`config.mk`:
```
export PLATFORM = ihp-sg13g2
export DESIGN_NAME = sparse_mac2
export DESIGN_NICKNAME = d
export VERILOG_FILES = /design/src/rtl/sparse_mac2.sv
export SDC_FILE = /design/constraint.sdc
export NUM_CORES = 2
export LEC_CHECK = 0
export BUFFER_PORTS_ARGS = -buffer_cell sg13g2_buf_2
export CORE_MARGIN = 24
export CORE_UTILIZATION = 35
export CTS_BUF_LIST = sg13g2_buf_4
export CTS_CLUSTER_DIAMETER = 150
export DETAILED_ROUTE_END_ITERATION = 12
export HOLD_SLACK_MARGIN = 0.06
export PLACE_DENSITY_LB_ADDON = 0.1
export SKIP_LAST_GASP = 1
export SLEW_MARGIN = 30
export SYNTH_ARGS = -nofsm -noshare
export SYNTH_HDL_FRONTEND = slang
export SYNTH_SLANG_ARGS = --single-unit
```
`constraint.sdc`:
```
create_clock -name clk -period 4.3 [get_ports clk]
set_input_delay 0.43 -clock clk [delete_from_list [all_inputs] [get_ports clk]]
set_output_delay 0.43 -clock clk [all_outputs]
set_load 0.02 [all_outputs]
```
`src/rtl/sparse_mac2.sv`:
```
// sparse_mac2: multiply-accumulate stage behind the 2:4 nonzero-select stage.
//
// Each accepted beat carries one group of four activations reduced to two
// operands (ain_0, ain_1) and their weights (w_0, w_1). The block forms both
// products, adds them, and accumulates the group sums of one dot product. The
// dot product ends on the beat marked in_last, and its saturated result is then
// presented on the output.
//
// Ports:
//   clk, rst_n            clock (rising edge), asynchronous active-low reset
//   in_valid/in_ready     input beat handshake
//   in_last               beat closes the current dot product
//   ain_0, ain_1          signed selected activations (0 for an empty slot)
//   w_0, w_1              signed weights paired with ain_0 / ain_1
//   out_valid/out_ready   result handshake
//   out_data              signed saturated dot-product result
//   out_cnt               number of groups accumulated (saturates at all-ones)
//   out_ovf               accumulation clipped somewhere in this dot product
//   dbg_state             accumulator FSM state (0 = IDLE, 1 = RUN)
//
// Handshake: a transfer happens on a rising edge where valid and ready are both
// high. A producer holds valid and its payload steady until that edge. in_ready
// depends only on registered state and out_ready. A result is held on out_*
// unchanged until it is taken.
//
// Pipeline: S1 registers the two products. S2 adds them into the accumulator
// and loads the result register. A held result (out_valid & ~out_ready) freezes
// S1 and S2, so no beat is dropped or duplicated.
module sparse_mac2 #(
   parameter int DW    = 16,
   parameter int ACC_W = 40,
   parameter int CNT_W = 8
) (
   input  logic                    clk,
   input  logic                    rst_n,
   input  logic                    in_valid,
   output logic                    in_ready,
   input  logic                    in_last,
   input  logic signed [DW-1:0]    ain_0,
   input  logic signed [DW-1:0]    ain_1,
   input  logic signed [DW-1:0]    w_0,
   input  logic signed [DW-1:0]    w_1,
   output logic                    out_valid,
   input  logic                    out_ready,
   output logic signed [ACC_W-1:0] out_data,
   output logic [CNT_W-1:0]        out_cnt,
   output logic                    out_ovf,
   output logic                    dbg_state
);

   localparam int PW = 2 * DW;      // product width
   localparam int SW = 2 * DW + 1;  // width of the sum of two products

   localparam logic signed [ACC_W-1:0] ACC_MAX = {1'b0, {(ACC_W-1){1'b1}}};
   localparam logic signed [ACC_W-1:0] ACC_MIN = {1'b1, {(ACC_W-1){1'b0}}};

   typedef enum logic {IDLE = 1'b0, RUN = 1'b1} state_t;

   // Registered state
   state_t                  state_q, state_d;
   logic                    v1_q, v1_d;
   logic                    last1_q, last1_d;
   logic signed [PW-1:0]    p0_q, p0_d;
   logic signed [PW-1:0]    p1_q, p1_d;
   logic signed [ACC_W-1:0] acc_q, acc_d;
   logic [CNT_W-1:0]        cnt_q, cnt_d;
   logic                    ovf_acc_q, ovf_acc_d;
   logic                    out_valid_q, out_valid_d;
   logic signed [ACC_W-1:0] out_data_q, out_data_d;
   logic [CNT_W-1:0]        out_cnt_q, out_cnt_d;
   logic                    out_ovf_q, out_ovf_d;

   // Datapath
   logic                    stall;
   logic                    accept;
   logic                    s2_fire;
   logic signed [SW-1:0]    sum;
   logic signed [ACC_W-1:0] base;
   logic signed [ACC_W:0]   nxt;
   logic                    clip;
   logic signed [ACC_W-1:0] nxt_sat;
   logic [CNT_W-1:0]        cnt_inc;

   assign stall    = out_valid_q & ~out_ready;
   assign in_ready = ~stall;
   assign accept   = in_valid & in_ready;
   assign s2_fire  = v1_q & ~stall;

   // The sign bit is repeated once so that adding two products cannot overflow.
   assign sum  = {p0_q[PW-1], p0_q} + {p1_q[PW-1], p1_q};
   // In IDLE no partial sum is live, so the accumulator is ignored.
   assign base = (state_q == IDLE) ? '0 : acc_q;
   // One guard bit above ACC_W exposes overflow of the accumulate.
   assign nxt  = {base[ACC_W-1], base} + {{(ACC_W+1-SW){sum[SW-1]}}, sum};
   assign clip = nxt[ACC_W] ^ nxt[ACC_W-1];
   assign nxt_sat = clip ? (nxt[ACC_W] ? ACC_MIN : ACC_MAX) : nxt[ACC_W-1:0];
   assign cnt_inc = (&cnt_q) ? cnt_q : cnt_q + 1'b1;

   always_comb begin
      state_d     = state_q;
      v1_d        = v1_q;
      last1_d     = last1_q;
      p0_d        = p0_q;
      p1_d        = p1_q;
      acc_d       = acc_q;
      cnt_d       = cnt_q;
      ovf_acc_d   = ovf_acc_q;
      out_valid_d = out_valid_q;
      out_data_d  = out_data_q;
      out_cnt_d   = out_cnt_q;
      out_ovf_d   = out_ovf_q;

      // S1: the product registers are written only by a new beat.
      if (!stall) begin
         v1_d = accept;
         if (accept) begin
            p0_d    = ain_0 * w_0;
            p1_d    = ain_1 * w_1;
            last1_d = in_last;
         end
      end

      // The result is taken first. A result loaded in the same cycle overrides
      // this clear, so back-to-back results have no gap between them.
      if (out_valid_q && out_ready) begin
         out_valid_d = 1'b0;
      end

      // S2: accumulate, or close the dot product.
      if (s2_fire) begin
         if (last1_q) begin
            out_valid_d = 1'b1;
            out_data_d  = nxt_sat;
            out_cnt_d   = cnt_inc;
            out_ovf_d   = ovf_acc_q | clip;
            acc_d       = '0;
            cnt_d       = '0;
            ovf_acc_d   = 1'b0;
            state_d     = IDLE;
         end else begin
            acc_d       = nxt_sat;
            cnt_d       = cnt_inc;
            ovf_acc_d   = ovf_acc_q | clip;
            state_d     = RUN;
         end
      end
   end

   always_ff @(posedge clk or negedge rst_n) begin
      if (!rst_n) begin
         state_q     <= IDLE;
         v1_q        <= 1'b0;
         last1_q     <= 1'b0;
         p0_q        <= '0;
         p1_q        <= '0;
         acc_q       <= '0;
         cnt_q       <= '0;
         ovf_acc_q   <= 1'b0;
         out_valid_q <= 1'b0;
         out_data_q  <= '0;
         out_cnt_q   <= '0;
         out_ovf_q   <= 1'b0;
      end else begin
         state_q     <= state_d;
         v1_q        <= v1_d;
         last1_q     <= last1_d;
         p0_q        <= p0_d;
         p1_q        <= p1_d;
         acc_q       <= acc_d;
         cnt_q       <= cnt_d;
         ovf_acc_q   <= ovf_acc_d;
         out_valid_q <= out_valid_d;
         out_data_q  <= out_data_d;
         out_cnt_q   <= out_cnt_d;
         out_ovf_q   <= out_ovf_d;
      end
   end

   assign out_valid = out_valid_q;
   assign out_data  = out_data_q;
   assign out_cnt   = out_cnt_q;
   assign out_ovf   = out_ovf_q;
   assign dbg_state = state_q;

endmodule

```
Yosys cells after proc, flatten, opt, wreduce, memory -nomap -nowiden
Index checks and enable logic that the tools add are counted.
{"block": "totals", "elab_cells": 39, "regBits": 166, "in_bits": 69, "output_inout_bits": 52}
{"block": "classes", "bitwise_logic": 7, "n_reduce_logical": 4, "multipliers": 2, "add_sub_neg": 3, "n_mux": 11}
{"cell": "$mux 40", "n": 4}
{"cell": "$mul 16x16->32", "n": 2}
{"cell": "$add 40x33->41", "n": 1}
{"cell": "$add 32x32->33", "n": 1}
{"cell": "$mux 8", "n": 2}
{"cell": "$add 8x1->8 const B", "n": 1}
{"cell": "$reduce_and 8->1", "n": 1}
{"cell": "$mux 1", "n": 5}
{"cell": "$reduce_and 2->1", "n": 2}
{"cell": "$and 1x1->1", "n": 3}
{"cell": "$not 1->1", "n": 2}
{"cell": "$logic_and 1x1->1", "n": 1}
{"cell": "$or 1x1->1", "n": 1}
{"cell": "$xor 1x1->1", "n": 1}

Logic depth before layout (Yosys ltp)
{"block": "depth", "ltp_word": 5, "depth_mapped": 38, "depth_no_buf": 28}

Least setup slack after synthesis
No wires, ideal clock.
{"block": "synth_timing", "path_kind": "input-to-reg", "startpoint": "input port w_0[3]", "endpoint": "register p0_q[31]", "stages": 35, "required_ns": 4.178, "slack_ns": 0.031, "arrival_time_ns": 4.147, "n_path_buf": 7, "setup_ns": 0.122, "cell_sequence": "buf_8 buf_8 buf_4 nand4_1 a21oi_1 and2_1 buf_2 mux2_1 xnor2_1 and2_1 a221oi_1 a221oi_1 or2_1 xor2_1 xnor2_1 o21ai_1 a221oi_1 nand2b_2 a221oi_1 buf_4 nor4_2 o21ai_1 buf_2 o21ai_1 a21o_2 and2_1 o21ai_1 and2_1 o21ai_1 buf_2 a21oi_2 o21ai_1 nand3b_1 a221oi_1 nand3b_1"}
{"block": "synth_via", "elab_chain_len": 1}
{"item": "start: declaration", "line_no": "41", "text": "input logic signed [DW-1:0] w_0,"}
{"item": "$mul 16x16->32", "line_no": "117", "text": "p0_d = ain_0 * w_0;"}
{"item": "end signal: assignment", "line_no": "167", "text": "p0_q <= p0_d;"}
{"item": "end: declaration", "line_no": "63", "text": "logic signed [PW-1:0] p0_q, p0_d;"}
Every way passes these cells.
A chain may end at the register's enable or synchronous reset.

Final worst setup path
{"block": "layout_timing", "startpoint": "register state_q (netlist: dbg_state)", "endpoint": "register acc_q[4]"}
{"block": "layout_via", "elab_chain_len": 5, "elab_cells_between_ends": 6, "cone_classes": "add/sub (1); mux (4); bitwise (1)"}
{"item": "start: declaration", "line_no": "60", "text": "state_t state_q, state_d;"}
{"item": "start signal: assignment", "line_no": "164", "text": "state_q <= state_d;"}
{"item": "$mux 40 (*)", "line_no": "92", "text": "assign base = (state_q == IDLE) ? '0 : acc_q;"}
{"item": "$add 40x33->41 (*)", "line_no": "94", "text": "assign nxt = {base[ACC_W-1], base} + {{(ACC_W+1-SW){sum[SW-1]}}, sum};"}
{"item": "$mux 40 or $xor 1x1->1 (tied branches)", "line_no": "96, 95"}
{"item": "$mux 40 (*)", "line_no": "96", "text": "assign nxt_sat = clip ? (nxt[ACC_W] ? ACC_MIN : ACC_MAX) : nxt[ACC_W-1:0];"}
{"item": "$mux 40 (*)", "line_no": "131", "text": "if (last1_q) begin"}
{"item": "end signal: assignment", "line_no": "156", "text": "acc_q <= '0;"}
{"item": "end signal: assignment", "line_no": "169", "text": "acc_q <= acc_d;"}
{"item": "end: declaration", "line_no": "65", "text": "logic signed [ACC_W-1:0] acc_q, acc_d;"}
Mark *: on every way between the ends. The rest lies on a longest branch, timed or not.

==> run_results.csv <==
group,metric,value,unit
outcome,status,"finished with violations",
outcome,violations,"max-fanout violations, negative setup slack",
synthesis,ys_seq_elements,166,
finish,final_util,42.9,%
routing,drc,0,
sta,skew,0.0156,ns
synthesis,synth.most_common_cell,"nand2_1",
synthesis,synth_commonest_cells,"nand2_1 (1,071), xnor2_1 (887), o21ai_1 (704), nor2_1 (467), buf_1 (438)",
cts,cts_tree,"done",
synthesis,ys_top_cells_by_area,"xnor2_1 (19%), dfrbpq_1 (12%), nand2_1 (12%)",
critical_path,critPathCapture,"acc_q[4]",
routing,first_iter_violations,1650,
routing,vias_per_cell,5.46,
critical_path,rr_endpoint,"acc_q[4]",
sta,rsz0062_at_grt,"true",
routing,wire_per_inst,21.6,um
sta,final_hold_viol_count,0,
floorplanning,fp.dieW,486,um
grt,grt_max_degree,17,
cts,postCtsHoldBufs,0,
floorplanning,coreArea,191000,sq um
synthesis,synth_flop_cell,"dfrbpq_1",
synthesis,ys_warn_count,1,
critical_path,crit_arrival,4.78,ns
flow_run,maxCapViolCount,0,
sta,drv_slew,0,
sta,finalCriticalPeriod,4.48,ns
synthesis,synth_area,67200,sq um
cts,insertion_delay,0.42,ns
critical_path,reg2reg_from,"dbg_state",
critical_path,r2r_cells,52,
critical_path,worstPathMaxFanout,8,
sta,drv_fanout,1,
cts,clk_pin_slew_worst_paths,0.04,ns
critical_path,end_kind,"register",
finish,area_growth,21.6,%
floorplanning,fp.dieArea,236000,sq um
cts,clk_path_buf_depth,3,
synthesis,ys_seq_area_share,12.1,%
cts,clock-sinks,166,
floorplanning,row_count,115,
finish,drive_gt1_share,8.31,%
routing,vias,42100,
synthesis,synth.largest_area_cell,"xnor2_1",
cts,cts_buffers,49,
grt,antenna_found_initial,0,
floorplanning,nWellTaps,0,
critical_path,crit_required,4.60,ns
floorplanning,die_h,486,um
routing,ant_nets,0,
placed_design,portBuffers,120,
placed_design,routabilityCongestion,0.494,
cts,cts_root_buf,"buf_4",
critical_path,crit_top_cell,"buf_1",
critical_path,crit_type,"reg2reg",
sta,setup_viol,2,
finish,antenna_cells,0,
cts,htree_levels,5,
routing,routed_wl,167,mm
min_path,hold_class,"in2reg",
finish,fin_nets,7783,
critical_path,startpoint_type,"register",
sta,worstMarginPinSlew,0.459,ns
grt,grtUsageTotal,8.78,%
sta,max_freq,223,MHz
synthesis,syn_area_per_cell,11.0,sq um
floorplanning,top_level_ports,121,
floorplanning,initial_utilization,35.3,%
grt,grt_pass1_vias,41500,
critical_path,critPathLaunch,"dbg_state",
sta,final.setup.worst_slack,-0.175,ns
sta,period_share,104,%
synthesis,yosys.cell_types.count,36,
critical_path,r2r_slack,-0.18,ns
placed_design,dp_hpwl,141,mm
grt,grt.overflow.total,0,
routing,first_pass_iters,5,
synthesis,syn_inst,6119,
sta,relSlewSlack,81.7,%
critical_path,cp_slowest_cell,"xnor2_1",
critical_path,slowest_delay,0.20,ns
grt,grt_pass1_wl,257,mm
synthesis,synth_top_cell_area_share,19.1,%
synthesis,synth_fp_nets,6188,
-- placed cells by master (no fill, tap or decap), types with 6 or more instances in the layout --
cell / synthesis / routed
a21o_1: 134 / 134
a21oi_1: 387 / 351
a21oi_2: 2 / 38
a221oi_1: 70 / 70
a22oi_1: 116 / 116
and2_1: 174 / 172
and3_1: 24 / 22
and4_1: 11 / 11
buf_1: 438 / 1739
buf_16: 0 / 20
buf_2: 111 / 287
buf_4: 54 / 89
buf_8: 36 / 97
dfrbpq_1: 166 / 163
inv_1: 177 / 181
mux2_1: 46 / 45
nand2_1: 1071 / 1027
nand2_2: 4 / 48
nand2b_1: 165 / 164
nand3_1: 104 / 104
nand3b_1: 19 / 19
nand4_1: 72 / 72
nor2_1: 467 / 443
nor2_2: 2 / 26
nor2b_1: 104 / 100
nor3_1: 72 / 62
nor3_2: 1 / 11
nor4_1: 16 / 11
nor4_2: 1 / 6
o21ai_1: 704 / 704
or2_1: 152 / 151
or3_1: 20 / 20
or4_1: 7 / 7
xnor2_1: 887 / 887
xor2_1: 302 / 302
-- final cells by class --
cell class	count	area, sq um
clock inverter	6	32.7
clock buffer	49	711
timing repair buffer	2183	19000
inverter	177	971
sequential	166	8140
fill	12700	109000
multi-input combinational	5137	52900
-- layer usage --
layer   wire, um  track usage (%)  share of wire [%]  vias to the layer above
Metal2     83500             19.4                 50                    18400
Metal5         0                0                  0                        -
Metal4      3310           0.0685                2.0                        0
Metal1         -                -                  -                    23200
Metal3     80300             16.0                 48                      546
-- flip-flops by register name (all words and copies together) (netlist names) --
signal / count
p0_q: 32
out_valid: 1
v1_q: 1
cnt_q: 8
out_data: 40
dbg_state: 1
last1_q: 1
out_cnt: 8
out_ovf: 1
p1_q: 32
ovf_acc_q: 1
acc_q: 40
-- logic make-up after synthesis --
group / share of synthesized area, %
buffers and inverters: 10.1
AO/OA/AOI/OAI: 20.7
XOR/XNOR: 25.7
multiplexers: 1.24
flip-flops: 12.1
AND/OR/NAND/NOR: 30.2
-- worst max-delay path, delay by kind of cell, from the launching register on --
family | cells | cell delay [ns]
AOI/OAI and AO/OA | 3 | 0.27
buffers and inverters | 44 | 3.23
xor gates and xnor gates | 2 | 0.34
DFF | 1 | 0.19
and+or+nand+nor | 3 | 0.30
-- worst min-delay path by stage --
stage | startpoint | to | slack (ns) | depth (start not counted)
final | in_last | last1_q | 0.21 | 2
after global routing | in_last | last1_q | 0.16 | 2
after CTS | in_last | last1_q | 0.17 | 2
after detailed placement | out_data[23] | out_data[23] | 0.27 | 2
after global placement | out_data[13] | out_data[13] | 0.27 | 2
after floorplan | acc_q[10] | acc_q[10] | 0.26 | 2
-- through the flow --
stage | cells | hold WS (ns) | worst slack, ns | TNS (ns) | cell area (sq um)
3_3_place_gp | 7360 | 0.272 | -0.595 | -3.96 | 76400
4_1_cts | 7545 | 0.169 | 0.00440 | 0 | 78400
5_1_grt | 7718 | 0.159 | -0.445 | -16.90 | 81800
2_1_floorplan | 6119 | 0.263 | 0.0310 | 0 | 67200
3_5_place_dp | 7360 | 0.275 | -0.628 | -6.16 | 76400
6_report | 7718 | 0.211 | -0.175 | -0.343 | 81800
-- repair_timing --
item,in CTS,in global routing
setup buffers,131,210
endpoints found under the setup margin,59,98
pin swaps,87,295
resized for setup,58,309
Power is left out: the tool's default activity adds up to more than one toggle a clock period on the data nets, which glitch-free logic cannot reach.
